<file path="config.mk">
export PLATFORM = asap7
export DESIGN_NAME = button_gesture
export DESIGN_NICKNAME = d
export VERILOG_FILES = /design/src/rtl/button_pkg.sv /design/src/rtl/button_gesture_ev_slot.sv /design/src/rtl/button_gesture.sv
export SDC_FILE = /design/constraint.sdc
export NUM_CORES = 1
export LEC_CHECK = 0
export ABC_AREA = 1
export BUFFER_PORTS_ARGS = -buffer_cell BUFx4_ASAP7_75t_R
export CORE_UTILIZATION = 55
export CORNER = WC
export DETAILED_ROUTE_END_ITERATION = 7
export HOLD_SLACK_MARGIN = 2.0
export PLACE_DENSITY = 0.73
export SETUP_SLACK_MARGIN = 20.0
export SLEW_MARGIN = 15
export SYNTH_ARGS = -nofsm -noshare
export SYNTH_HDL_FRONTEND = slang
export SYNTH_SLANG_ARGS = --single-unit
</file>
<file path="constraint.sdc">
# times in ps, capacitances in fF
create_clock -name clk -period 486 [get_ports clk]
set_input_delay 97.2 -clock clk [delete_from_list [all_inputs] [get_ports clk]]
set_output_delay 97.2 -clock clk [all_outputs]
set_load 1 [all_outputs]
</file>
<file path="src/rtl/button_pkg.sv">
// rtl/button_pkg.sv - shared event codes, FSM states and sizing helper for button_gesture
package button_pkg;

  typedef enum logic [1:0] {
    EV_CLICK  = 2'd0,
    EV_DOUBLE = 2'd1,
    EV_LONG   = 2'd2,
    EV_REPEAT = 2'd3
  } ev_code_t;

  typedef enum logic [2:0] {
    IDLE   = 3'd0,
    PRESS1 = 3'd1,
    WAIT2  = 3'd2,
    PRESS2 = 3'd3,
    LHOLD  = 3'd4
  } gst_state_t;

  function automatic int max3(input int a, input int b, input int c);
    int m;
    m = (a > b) ? a : b;
    return (m > c) ? m : c;
  endfunction

endpackage

</file>
<file path="src/rtl/button_gesture_ev_slot.sv">
// rtl/button_gesture_ev_slot.sv - one-entry valid/ready event holding register
// New events are dropped while the held one is stalled; drops set a sticky ovf.
module ev_slot
  import button_pkg::*;
(
  input  logic       clk,
  input  logic       rst,
  input  logic       push,
  input  ev_code_t   push_code,
  output logic       ev_valid,
  input  logic       ev_ready,
  output logic [1:0] ev_code,
  output logic       ovf,
  input  logic       ovf_clr
);

  logic slot_free;

  // A slot being handed off this cycle can take the new event immediately.
  assign slot_free = ~ev_valid | ev_ready;

  always_ff @(posedge clk or posedge rst) begin
    if (rst) begin
      ev_valid <= 1'b0;
      ev_code  <= 2'd0;
      ovf      <= 1'b0;
    end else begin
      if (push && slot_free) begin
        ev_valid <= 1'b1;
        ev_code  <= push_code;
      end else if (ev_ready) begin
        ev_valid <= 1'b0;
      end

      // A drop in the same cycle as a clear keeps ovf set.
      if (push && !slot_free) begin
        ovf <= 1'b1;
      end else if (ovf_clr) begin
        ovf <= 1'b0;
      end
    end
  end

endmodule

</file>
<file path="src/rtl/button_gesture.sv">
// rtl/button_gesture.sv - classifies debounced presses into CLICK/DOUBLE/LONG/REPEAT events
module button_gesture
  import button_pkg::*;
#(
  parameter int LONG_TICKS   = 50_000_000,
  parameter int DBL_TICKS    = 25_000_000,
  parameter int REPEAT_TICKS = 10_000_000
) (
  input  logic       clk,
  input  logic       rst,
  input  logic       btn,
  output logic       ev_valid,
  input  logic       ev_ready,
  output logic [1:0] ev_code,
  output logic       ovf,
  input  logic       ovf_clr,
  output logic       busy
);

  localparam int CW = $clog2(max3(LONG_TICKS, DBL_TICKS, REPEAT_TICKS));
  localparam logic [CW-1:0] LONG_LAST = CW'(LONG_TICKS - 1);
  localparam logic [CW-1:0] DBL_LAST  = CW'(DBL_TICKS - 1);
  localparam logic [CW-1:0] REP_LAST  = CW'(REPEAT_TICKS - 1);

  gst_state_t    state;
  logic [CW-1:0] cnt;
  logic          btn_q;
  logic          rise;
  logic          emit;
  ev_code_t      emit_code;

  assign rise = btn & ~btn_q;
  assign busy = (state != IDLE);

  // Button changes are tested before terminal counts, so they win on boundary cycles.
  always_comb begin
    emit      = 1'b0;
    emit_code = EV_CLICK;
    case (state)
      PRESS1: begin
        if (btn && cnt == LONG_LAST) begin
          emit      = 1'b1;
          emit_code = EV_LONG;
        end
      end
      WAIT2: begin
        if (btn) begin
          emit      = 1'b1;
          emit_code = EV_DOUBLE;
        end else if (cnt == DBL_LAST) begin
          emit      = 1'b1;
          emit_code = EV_CLICK;
        end
      end
      LHOLD: begin
        if (btn && cnt == REP_LAST) begin
          emit      = 1'b1;
          emit_code = EV_REPEAT;
        end
      end
      default: begin
      end
    endcase
  end

  // btn_q resets high so a button held through reset needs a fresh press.
  always_ff @(posedge clk or posedge rst) begin
    if (rst) begin
      state <= IDLE;
      cnt   <= '0;
      btn_q <= 1'b1;
    end else begin
      btn_q <= btn;
      case (state)
        IDLE: begin
          if (rise) begin
            state <= PRESS1;
            cnt   <= '0;
          end
        end
        PRESS1: begin
          if (!btn) begin
            state <= WAIT2;
            cnt   <= '0;
          end else if (cnt == LONG_LAST) begin
            state <= LHOLD;
            cnt   <= '0;
          end else begin
            cnt <= cnt + CW'(1);
          end
        end
        WAIT2: begin
          if (btn) begin
            state <= PRESS2;
            cnt   <= '0;
          end else if (cnt == DBL_LAST) begin
            state <= IDLE;
            cnt   <= '0;
          end else begin
            cnt <= cnt + CW'(1);
          end
        end
        PRESS2: begin
          if (!btn) begin
            state <= IDLE;
            cnt   <= '0;
          end
        end
        LHOLD: begin
          if (!btn) begin
            state <= IDLE;
            cnt   <= '0;
          end else if (cnt == REP_LAST) begin
            cnt <= '0;
          end else begin
            cnt <= cnt + CW'(1);
          end
        end
        default: begin
          state <= IDLE;
          cnt   <= '0;
        end
      endcase
    end
  end

  ev_slot u_slot (
    .clk       (clk),
    .rst       (rst),
    .push      (emit),
    .push_code (emit_code),
    .ev_valid  (ev_valid),
    .ev_ready  (ev_ready),
    .ev_code   (ev_code),
    .ovf       (ovf),
    .ovf_clr   (ovf_clr)
  );

endmodule
</file>
* Word level (Yosys, flattened, before mapping)
Index checks and enable logic that the tools add are counted.
** Word-level totals
- Register bits :: 34
- Latch bits :: 0
- RAM bits :: 0
- Bits in read-only memories :: 0
- Input bits :: 5
- Output and inout bits :: 5
- Logic and storage cells :: 64
- Memories :: 0
** Operators by class
- Add/subtract/negate cells :: 1
- Multipliers :: 0
- Divide/modulo/power cells :: 0
- Order comparisons :: 0
- Equality and inequality tests :: 12
- Shift-type cells :: 0
- Mux-type cells :: 29
- Bitwise gates (word level) :: 4
- Reduce and logical (&&, ||, !) cells :: 12
** Operator list (count)
- $mux W26 :: 8
- $pmux W26 S5 :: 1
- $add A26 B1 Y26 const B :: 1
- $eq A26 B24 Y1 const B :: 1
- $eq A26 B25 Y1 const B :: 1
- $eq A26 B26 Y1 const B :: 1
- $mux W3 :: 6
- $pmux W3 S4 :: 1
- $mux W1 :: 9
- $eq A3 B2 Y1 const B :: 2
- $ne A2 B2 Y1 const B :: 3
- $ne A3 B3 Y1 const B :: 2
- $pmux W2 S3 :: 1
- $logic_and A1 B1 Y1 :: 4
- $mux W2 :: 2
- $reduce_and A4 Y1 :: 1
- $reduce_bool A2 Y1 :: 2
- $eq A3 B1 Y1 const B :: 1
- $eq A3 B3 Y1 const B :: 1
- $logic_not A3 Y1 :: 1
- $pmux W1 S3 :: 1
- $reduce_bool A3 Y1 :: 1
- $not A1 Y1 :: 2
- $reduce_and A2 Y1 :: 1
- other kinds (4) :: 4

* Logic depth before layout (Yosys ltp)
Gate-level depths: netlist of run 1.
- Word-level depth :: 6
- Gate-level depth with buffers :: 12
- Depth with buffers taken out :: 11

* By module
Synthesis of run 1 repeated with hierarchy kept, for this count alone.
** Second synthesis, totals
- Cell total of the unflattened synthesis :: 310
- Area, all modules :: 41.116 µm²
** By module, submodules not included
- button_gesture :: times used 1, cells each 288, area each 38.141 µm²
- ev_slot :: times used 1, cells each 22, area each 2.974 µm²

* Worst setup path after synthesis of run 1
Ideal clock, no wire load.
- Kind :: reg2reg
- Start :: reg cnt[6]
- End :: reg cnt[10]
- Setup time :: 34.8 ps
- Arrival time :: 463.0 ps
- Path slack :: -11.8 ps
- Stages on the path, launching flop included :: 12
- Cells stage by stage :: DFFASRHQNx1 -> NAND2x1 -> NOR2x1 -> NAND2x1 -> NOR2x2 -> NAND2x2 -> NAND2x1 -> OAI21x1 -> NOR2x2 -> AND2x4 -> BUFx12f -> NOR2x2
** On the way
- Word-level cells in the longest chain between the ends :: 4
- Elaborated cells between the ends (all ways) :: 11
** Ends and longest elaborated chain
- start, declared :: RTL line button_gesture.sv:26 : logic [CW-1:0] cnt;
- start signal, assigned :: RTL line button_gesture.sv:89 : cnt <= cnt + CW'(1);
- start signal, assigned :: RTL line button_gesture.sv:100 : cnt <= cnt + CW'(1);
- start signal, assigned :: RTL line button_gesture.sv:116 : cnt <= cnt + CW'(1);
- $add A26 B1 Y26 (tied with other cells) :: RTL line button_gesture.sv:89, button_gesture.sv:100, button_gesture.sv:116
- $mux W26, on equally long branches :: RTL line button_gesture.sv:113, button_gesture.sv:85, button_gesture.sv:96
- $mux W26, on equally long branches :: RTL line button_gesture.sv:110, button_gesture.sv:82, button_gesture.sv:93
- $pmux W26 S5 (*) :: RTL line button_gesture.sv:74 : case (state)
Mark *: on every way between the ends. The rest lies on a longest branch, timed or not.
A chain may end at the register's enable or synchronous reset.

* Worst setup path in the final report of run 1
- Start :: reg cnt[10]
- End :: reg cnt[21]
Same word-level chain as after synthesis.

==> run_results.csv, run 1 <==
group,metric,value,unit
worst_setup_path,worst-path-max-fanout,3,
sta,drv_slew,0,
synth,synth-seq-area-share,0.3521,
sta,rsz0062_at_grt,"true",
synth,yosysWarningCount,1,
floorplanning,ioPinCount,10,
global_route,grtUsageTotal,0.07848,
synth,syn_area_per_cell,0.1387,um^2
place,dp_hpwl,474.3,um
clock_tree,cts_made_buffers,5,
routing,vias,2406,
worst_setup_path,path_class,"reg -> reg",
finish,syn2layout_area_growth,19.52,%
power,p_leak,465.9,nW
synth,synth_area,36.61,um^2
status,status,"complete, no violations",
sta,relSlewSlack,0.4667,
routing,wl_per_cell,1.507,um
routing,dr_wl_m4,46,um
synth,synth_seq_cells,34,
floorplanning,rows,29,
finish,multi_input_area,21.53,um^2
synth,ys_async_sr_fraction,1.000,
finish,num_antenna_cells,0,
power,p_per_area,4783,mW/mm^2
sta,period_minus_slack,450.0,ps
clock_tree,clock-sinks,34,
global_route,grt_pass1_vias,2279,
finish,stdcell_area,43.75,um^2
place,gp_congestion,0.5435,
finish,final_net_count,352,
synth,synth_ff_type,"DFFASRHQNx1",
routing,drc_errors,0,
worst_setup_path,crit_path_start,"cnt[10]",
finish,fillers,347,
worst_setup_path,rr_worst_depth,8,
global_route,grt_pass1_wl,1.020,mm
sta,report.final.setup_viol,0,
worst_setup_path,reg2reg_from,"cnt[10]",
finish,seq_area,12.89,um^2
worst_setup_path,r2r_setup_slack,36,ps
worst_setup_path,cp.depth,8,
worst_setup_path,crit_path_end_kind,"flop",
sta,hold_viol,0,
routing,wl_m3,329,um
global_route,grt_overflow_total,0,
power,p_total,209.3,uW
worst_setup_path,crit_slowest_cell,"DFFASRHQNx1",
worst_setup_path,r2r-end,"cnt[21]",
floorplanning,core,63.42,um^2
worst_setup_path,cpPeakStageDelay,117,ps
synth,syn-instance-count,264,
clock_tree,cts_tree,"built",
clock_tree,clockRootBuffer,"BUFx2",
floorplanning,start_util,0.5772,
place,io_buffers,9,
routing,ant_nets,0,
routing,wl_m2,228,um
global_route,grt_max_degree,26,
sta,worst_slew_pin_slew,170.6,ps
worst_setup_path,arrival,496,ps
floorplanning,die_h,10.16,um
clock_tree,cts_buffer_depth,2,
sta,fmax,2222,MHz
clock_tree,clkSlewWorstSetupHoldPaths,50,ps
flow_run,drv_cap,0,
sta,fin_crit_sh,0.9259,
place,dpl_cell_area,41.54,um^2
floorplanning,dieArea,103.2,um^2
finish,final_layout_size_suffix_gt1_frac,0.3305,
min_path,hold_class,"in -> reg",
routing,drtPass1Iterations,2,
worst_setup_path,crit_end,"cnt[21]",
worst_setup_path,critPathTopFamily,"simple AND/OR/NAND/NOR gates",
floorplanning,die_w,10.16,um
routing,viasPerCell,5.926,
worst_setup_path,critPathLaunchType,"flop",
synth,synth_cell_types,29,
worst_setup_path,path_cells,"BUFx2, NOR2x1, AND3x1, INVx1, NOR3x1, NAND3x1, XOR2x2, OAI22x1",
clock_tree,clock_latency,76,ps
worst_setup_path,cp_data_required_time,532,ps
power,ir_drop,3454,uV
sta,hold_ws,28.94,ps
sta,worst_clock_skew,8.653,ps
routing,routed_wl,612,um
routing,drt_iter0_drc,42,
worst_setup_path,cp_num_buf_inv,2,
clock_tree,h-tree-depth,2,
[cells in the mapped netlist, types with 7 or more instances]
| master | number | area [um^2] |
|---|---|---|
| XOR2x2 | 13 | 2.085 |
| AO21x1 | 8 | 0.6998 |
| NOR2x2 | 15 | 2.187 |
| INVx1 | 33 | 1.443 |
| OAI21x1 | 15 | 1.750 |
| NOR2x1 | 33 | 2.887 |
| NAND3x1 | 8 | 1.283 |
| DFFASRHQNx1 | 34 | 12.89 |
| OAI22x1 | 7 | 1.021 |
| NAND2x1 | 36 | 3.149 |
| AND3x1 | 8 | 0.6998 |
| AND2x2 | 9 | 0.7873 |
| NOR3x1 | 8 | 1.283 |
[report_power, final]
part	total, mW	internal (mW)	switching, mW	leakage (nW)
logic	0.114	0.0405	0.0729	389
clock network	0.0429	0.0219	0.0210	13.2
registers	0.0526	0.0478	0.00478	63.6
total	0.209	0.110	0.0986	466
[flip-flops by register name, summed over array words and instances (netlist names)]
name / count
cnt: 26
u_slot.ovf: 1
u_slot.ev_valid: 1
state: 3
btn_q: 1
u_slot.ev_code: 2
[placed cells by master, fill, tap and decap left out, types with 4 or more instances in the layout]
cell type | synthesis | layout
XOR2x2 | 13 | 13
BUFx2 | 2 | 44
INVx1 | 33 | 31
AND3x1 | 8 | 8
NOR2x1 | 33 | 33
NAND2x1 | 36 | 36
AO21x1 | 8 | 8
XNOR2x2 | 4 | 4
TIEHIx1 | 1 | 34
BUFx4 | 0 | 9
DFFASRHQNx1 | 34 | 34
NAND3x1 | 8 | 8
OA21x2 | 4 | 4
NOR2x2 | 15 | 15
OR3x1 | 4 | 4
AND2x2 | 9 | 9
OAI22x1 | 7 | 7
NOR3x1 | 8 | 8
OR2x2 | 4 | 4
OAI21x1 | 15 | 15
[repair_timing]
action	4_1_cts	5_1_grt
pin swaps	0	4
gates resized for setup	0	4
cloned	0	1
setup endpoints to repair	20	27
hold buffers	0	0
setup buffers	9	7
[layer usage]
layer	vias up	track usage	part of all wire
M5	0	0.01469	0.011
M6	0	0	0
M1	963	-	-
M2	1332	0.1636	0.37
M7	-	0	0
M4	9	0.01934	0.075
M3	102	0.1799	0.54
[cell families (layout without fill, tap and decap cells)]
kind of cell / Yosys count / after routing / synth area share
xor gates and xnor gates: 17 / 17 / 0.07447
and+or+nand+nor: 135 / 136 / 0.3935
buffers and inverters: 40 / 90 / 0.06332
AOI/OAI and AO/OA: 37 / 37 / 0.1155
other: 1 / 34 / 0.001195
DFF: 34 / 34 / 0.3521
[worst min-delay path by stage]
stage               cells past startpoint                end         startpoint  slack, ps
floorplan                               0              btn_q                btn         78
global placement                        1  u_slot.ev_code[1]  u_slot.ev_code[1]         82
detailed placement                      1  u_slot.ev_code[1]  u_slot.ev_code[1]         82
CTS                                     2         u_slot.ovf            ovf_clr         27
global route                            2         u_slot.ovf            ovf_clr         22
finish                                  2         u_slot.ovf            ovf_clr         29
[worst register-to-register path, delay by kind of cell, from the launching register on]
kind                      cells  stage delay [ps]
DFF                           1              117
xor gates and xnor gates      1               52
and+or+nand+nor               4              163
buffers and inverters         2               70
AOI/OAI and AO/OA             1               20
[layout make-up]
cell class | count | area share
multi-input combinational | 190 | 0.4922
sequential | 34 | 0.2946
timing repair buffer | 48 | 0.08697
tap | 58 | 0.03865
inverter | 34 | 0.03499
tie | 34 | 0.03399
clock buffer | 8 | 0.01866
[through the flow]
stage,setup WS (ps),setup TNS [ps],instances,utilization
after detailed placement,16.32,0,381,0.6549
after CTS,18.53,0,398,0.6782
after global placement,25.96,0,381,0.6549
after global routing,20.00,0,406,0.6899
after floorplan,-11.82,-118.2,297,-
final,36.03,0,406,0.6899
(Power assumes the default switching activity.)
==> inputs of run 2 (changes only) <==
CELL_PAD_IN_SITES_DETAIL_PLACEMENT = 1   (was unset)
CELL_PAD_IN_SITES_GLOBAL_PLACEMENT = 1   (was unset)
CORE_UTILIZATION = 46   (was 55)
PLACE_DENSITY = 0.75   (was 0.73)
RECOVER_POWER = 50   (was unset)
==> run_results.csv, run 2 (synthesis gave the netlist of run 1 again) <==
group,metric,value,unit
sta,fin_crit_sh,0.9450,
finish,largest_reg_flops,26,
sta,report.final.setup_viol,0,
power,p_leak,481.2,nW
finish,layout.cells.most_common,"BUFx2",
min_path,hold_path_end,"u_slot.ovf",
worst_setup_path,critPathLaunchType,"flop",
floorplanning,die_w,10.92,um
clock_tree,cts_made_buffers,5,
finish,final_layout_size_suffix_gt1_frac,0.3390,
routing,viasPerCell,5.858,
finish,post-route-util,0.5802,
clock_tree,clockRootBuffer,"BUFx2",
global_route,grt_max_degree,21,
routing,routed_wl,708,um
routing,vias,2431,
sta,period_minus_slack,459.3,ps
global_route,grt_overflow_total,0,
worst_setup_path,arrival,512,ps
place,dp_slack,19.09,ps
sta,hold_ws,28.08,ps
sta,rsz0062_at_grt,"true",
sta,drv_slew,0,
worst_setup_path,cpPeakStageDelay,122,ps
worst_setup_path,path_cells,"INVx1, AND4x1, AOI21x1, BUFx6f, NAND3x1, NOR2x1, XOR2x2, NOR2x2",
worst_setup_path,r2r_setup_slack,27,ps
finish,instances_no_fill,415,
routing,ant_nets,0,
global_route,grtUsageTotal,0.07411,
min_path,hold_depth,2,
finish,syn2layout_area_growth,21.27,%
worst_setup_path,crit_path_end_kind,"flop",
clock_tree,clock_latency,79,ps
finish,stdcell_area,44.40,um^2
clock_tree,cts_tree,"built",
routing,drtPass1Iterations,3,
floorplanning,ioPinCount,10,
routing,wl_m2,280,um
sta,worst_slew_pin_slew,286.7,ps
min_path,hold_class,"in -> reg",
power,ir_drop,1934,uV
status,status,"complete, no violations",
routing,drc_errors,0,
place,gp_congestion,0.5321,
min_path,hold_start,"ovf_clr",
sta,fmax,2177,MHz
clock_tree,clock-sinks,34,
place,io_buffers,9,
worst_setup_path,worst-path-max-fanout,20,
place,dpl_cell_area,41.82,um^2
routing,drt_iter0_drc,13,
routing,wl_m3,386,um
sta,worst_slack,26.72,ps
worst_setup_path,rr_worst_depth,8,
power,p_per_area,4759,mW/mm^2
routing,dr_wl_m4,31,um
worst_setup_path,crit_slowest_cell,"DFFASRHQNx1",
clock_tree,h-tree-depth,2,
clock_tree,cts_buffer_depth,2,
sta,relSlewSlack,0.1040,
finish,num_antenna_cells,0,
flow_run,drv_cap,0,
sta,fin_tns_setup,0,ps
global_route,grt_pass1_wl,1.137,mm
global_route,grt_pass1_vias,2375,
sta,worst_clock_skew,8.045,ps
finish,final_net_count,355,
place,dpl.cell_count,387,
floorplanning,start_util,0.4785,
floorplanning,rows,32,
floorplanning,dieArea,119.3,um^2
floorplanning,die_h,10.92,um
finish,biggestRegsByFlops,"cnt x26, state x3, u_slot.ev_code x2",
finish,mostFrequentLayoutCells,"42 x BUFx2, 36 x NAND2x1, 34 x DFFASRHQNx1, 34 x TIEHIx1, 32 x NOR2x1",
place,dp_hpwl,530.8,um
finish,regMostFlops,"cnt",
sta,hold_viol,0,
floorplanning,core,76.52,um^2
clock_tree,clkSlewWorstSetupHoldPaths,51,ps
worst_setup_path,reg2reg_from,"state[1]",
worst_setup_path,r2r-end,"cnt[16]",
worst_setup_path,cp_data_required_time,538,ps
power,p_total,211.3,uW
worst_setup_path,path_class,"reg -> reg",
routing,wl_per_cell,1.706,um
[run 2: cell types whose count changed in the layout (fill, tap and decap cells not counted)]
| cell | previous run | this run |
|---|---|---|
| BUFx3 | 0 | 3 |
| BUFx2 | 44 | 42 |
| BUFx8 | 1 | 3 |
| BUFx10 | 1 | 0 |
| BUFx6f | 0 | 1 |
| NOR2x1 | 33 | 32 |
| NOR2x2 | 15 | 16 |
[run 2: per-layer routing]
layer	vias up	share of wire	track usage
M7	-	0	0
M4	10	0.044	0.01628
M1	969	-	-
M2	1386	0.40	0.1585
M6	0	0	0
M3	66	0.55	0.1646
M5	0	0.013	0.01829
[run 2: area by class of cell]
cell class / instances / area [um^2]
fill: 569 / 32.12
multi-input combinational: 190 / 21.59
sequential: 34 / 12.89
timing repair buffer: 51 / 4.141
tap: 64 / 1.866
inverter: 34 / 1.531
tie: 34 / 1.487
clock buffer: 8 / 0.8894
[run 2: worst max-delay path: cells and delay by family, from the launching register on]
family                 cells  cell delay (ps)
AO/OA/AOI/OAI              1               19
XOR/XNOR                   1               49
buffers and inverters      2               77
flip-flops                 1              122
AND/OR/NAND/NOR            4              154
[run 2: worst max-delay path by stage]
stage,startpoint,to,slack (ps),cells past startpoint
global placement,state[0],cnt[5],26,8
finish,state[1],cnt[16],27,8
CTS,cnt[18],cnt[21],21,10
detailed placement,cnt[13],cnt[23],19,9
floorplan,cnt[6],cnt[10],-12,11
global route,state[1],cnt[16],6,8
[run 2: report_power, final]
group	leakage, nW	internal, mW	total, mW	switching (mW)
Clock	14.6	0.0244	0.0461	0.0217
Combinational	403	0.0384	0.112	0.0729
Sequential	63.6	0.0478	0.0534	0.00559
Total	481	0.111	0.211	0.100
[run 2: timing repair]
| item | CTS | global route |
|---|---|---|
| cloned | 0 | 1 |
| hold buffers | 0 | 0 |
| pin swaps | 0 | 6 |
| resized for setup | 1 | 5 |
| endpoints found under the setup margin | 23 | 25 |
| setup buffers | 8 | 11 |
==> inputs of run 3 (changes only) <==
ABC_AREA = unset   (was 1)
CORE_UTILIZATION = 45   (was 46)
PLACE_DENSITY = 0.74   (was 0.75)
==> run_results.csv, run 3 <==
group,metric,value,unit
sta,hold_ws,29.80,ps
worst_setup_path,r2r-end,"cnt[22]",
floorplanning,rows,28,
power,ir_drop,1811,uV
clock_tree,clockRootBuffer,"BUFx2",
min_path,hold_path_end,"btn_q",
sta,period_minus_slack,520.0,ps
worst_setup_path,crit_path_frequent_cell,"OR3x1",
routing,routed_wl,594,um
power,combinationalPowerShare,0.522,
power,pwr-share-seq,0.271,
power,internal_power,129.5,uW
power,p_leak,421.9,nW
worst_setup_path,crit_path_end_kind,"flop",
routing,wl_per_cell,1.697,um
global_route,grtUsageTotal,0.07698,
floorplanning,die_w,9.903,um
synth,syn_area_per_cell,0.1413,um^2
routing,viasPerCell,6.057,
synth,syn-instance-count,199,
worst_setup_path,worst-path-max-fanout,3,
clock_tree,h-tree-depth,2,
routing,drc_errors,0,
finish,post-route-util,0.6286,
synth,synth_ff_type,"DFFASRHQNx1",
clock_tree,ctsHoldBuffers,0,
routing,drt_iter0_drc,20,
finish,final_layout_size_suffix_gt1_frac,0.3912,
finish,largest_reg_flops,26,
place,gp_congestion,0.5388,
synth,synth-seq-area-share,0.4585,
sta,fin_crit_sh,1.070,
floorplanning,ioPinCount,10,
floorplanning,die_h,9.903,um
worst_setup_path,path_class,"reg -> reg",
sta,worst_clock_skew,7.283,ps
clock_tree,clock-sinks,34,
sta,hold_viol,0,
clock_tree,clock_latency,76,ps
worst_setup_path,r2r_setup_slack,-34,ps
global_route,grt_max_degree,26,
clock_tree,cts_buffer_depth,2,
sta,relSlewSlack,-0.08444,
synth,synth_seq_cells,34,
status,failed_checks,"slew limit, setup timing",
place,dp_hpwl,449.7,um
routing,vias,2120,
worst_setup_path,reg2reg_from,"cnt[2]",
worst_setup_path,cpPeakStageDelay,105,ps
synth,post-synth-top-count-cell,"DFFASRHQNx1",
finish,num_antenna_cells,0,
clock_tree,cts_made_buffers,5,
finish,stdcell_area,37.21,um^2
min_path,hold_depth,1,
sta,worst_slew_pin_slew,347.0,ps
worst_setup_path,arrival,568,ps
worst_setup_path,rr_worst_depth,8,
finish,instances_no_fill,350,
synth,yosysWarningCount,1,
routing,dr_wl_m4,28,um
routing,drtPass1Iterations,3,
worst_setup_path,crit_slowest_cell,"DFFASRHQNx1",
synth,ys_async_sr_fraction,1.000,
synth,synth_cell_types,30,
global_route,grt_overflow_total,0,
synth,ys_top_cells_by_count,"34 x DFFASRHQNx1, 23 x INVx1, 18 x AND3x1",
place,dpl_cell_area,34.96,um^2
finish,biggestRegsByFlops,"cnt x26, state x3, u_slot.ev_code x2",
clock_tree,cts_tree,"built",
finish,regMostFlops,"cnt",
clock_tree,clkSlewWorstSetupHoldPaths,48,ps
finish,syn2layout_area_growth,32.37,%
floorplanning,dieArea,98.07,um^2
place,io_buffers,9,
finish,final_net_count,299,
synth,yosys.area.top_type_share,0.4585,
sta,fmax,1923,MHz
power,clock_power_share,0.207,
status,status,"finished with violations",
routing,wl_m2,229,um
routing,ant_nets,0,
sta,rsz0062_at_grt,"true",
power,netSwitchingFraction,0.3664,
min_path,hold_class,"in -> reg",
power,p_sw,75.11,uW
worst_setup_path,critPathLaunchType,"flop",
finish,mostFrequentLayoutCells,"47 x BUFx2, 34 x DFFASRHQNx1, 34 x TIEHIx1, 23 x INVx1, 17 x AND3x1",
worst_setup_path,path_cells,"OR4x1, OR2x2, OR3x1, OR3x2, BUFx6f, OR3x1, XOR2x2, AND2x2",
floorplanning,core,59.19,um^2
sta,report.final.setup_viol,30,
synth,synth_area,28.11,um^2
place,dpl.cell_count,331,
sta,worst_slack,-33.99,ps
routing,wl_m3,327,um
worst_setup_path,cp_data_required_time,534,ps
global_route,grt_pass1_wl,975,um
sta,fin_tns_setup,-485.2,ps
floorplanning,start_util,0.4749,
sta,drv_slew,26,
power,p_per_area,5510,mW/mm^2
synth,yosysTopAreaCell,"DFFASRHQNx1",
finish,layout.cells.most_common,"BUFx2",
min_path,hold_start,"btn",
synth,synth.area.top_cells,"DFFASRHQNx1 46%, AND3x1 5.6%, AND2x2 4.0%",
flow_run,drv_cap,0,
global_route,grt_pass1_vias,2113,
[run 3: layout make-up]
type                    count  area, um^2
multi-input cells         135       14.27
inverters                  23       1.006
fillers                   454       21.99
repair buffers             61       5.147
clock buffers               7      0.7727
well taps                  56       1.633
tie cells                  34       1.487
flip-flops and latches     34       12.89
[run 3: cells by family (layout without fill, tap and decap cells)]
| logic type | Yosys count | after routing | share of synthesized area |
|---|---|---|---|
| compound gates | 25 | 25 | 0.09699 |
| buf+inv | 29 | 91 | 0.05135 |
| simple gates | 100 | 100 | 0.3345 |
| xor+xnor | 10 | 10 | 0.05705 |
| other cells | 1 | 34 | 0.001556 |
| flops | 34 | 34 | 0.4585 |
[run 3: routing by layer]
| layer | vias to the layer above | share of wire | global-route usage |
|---|---|---|---|
| M7 | - | 0 | 0 |
| M6 | 0 | 0 | 0 |
| M5 | 0 | 0.013 | 0.01723 |
| M4 | 8 | 0.047 | 0.01819 |
| M3 | 73 | 0.55 | 0.1788 |
| M2 | 1211 | 0.39 | 0.1560 |
| M1 | 828 | - | - |
[run 3: how the worst max path moves through the flow]
stage	startpoint	endpoint	slack (ps)	cells after the start
finish	cnt[2]	cnt[22]	-34	8
global route	cnt[2]	cnt[24]	-40	7
CTS	cnt[2]	cnt[24]	-28	7
detailed placement	cnt[3]	cnt[22]	-28	8
global placement	cnt[5]	cnt[24]	-20	7
floorplan	cnt[4]	cnt[24]	-58	7
[run 3: through the flow]
stage          power, mW  worst slack (ps)
4_1_cts           0.1963            -27.96
6_report          0.2050            -33.99
2_1_floorplan     0.1242            -57.99
3_5_place_dp      0.1496            -27.73
3_3_place_gp      0.1477            -19.80
5_1_grt           0.2139            -40.20
[run 3: critical path: cells and delay by family, from the launching register on]
kind | cells | cell delay, ps
XOR/XNOR | 1 | 55
buffers and inverters | 1 | 31
flip-flops | 1 | 105
AND/OR/NAND/NOR | 6 | 301
[run 3: power groups by stage]
stage	Combinational [mW]	Sequential [mW]	Clock (mW)
3_3_place_gp	0.0911	0.0566	0
6_report	0.107	0.0556	0.0424
5_1_grt	0.113	0.0563	0.0448
3_5_place_dp	0.0926	0.0571	0
4_1_cts	0.0973	0.0557	0.0433
2_1_floorplan	0.0687	0.0555	0
[run 3: repair_timing]
| item | CTS | global route |
|---|---|---|
| setup endpoints to repair | 29 | 33 |
| setup buffers | 8 | 5 |
| pin swaps | 11 | 9 |
| gates resized for setup | 8 | 6 |
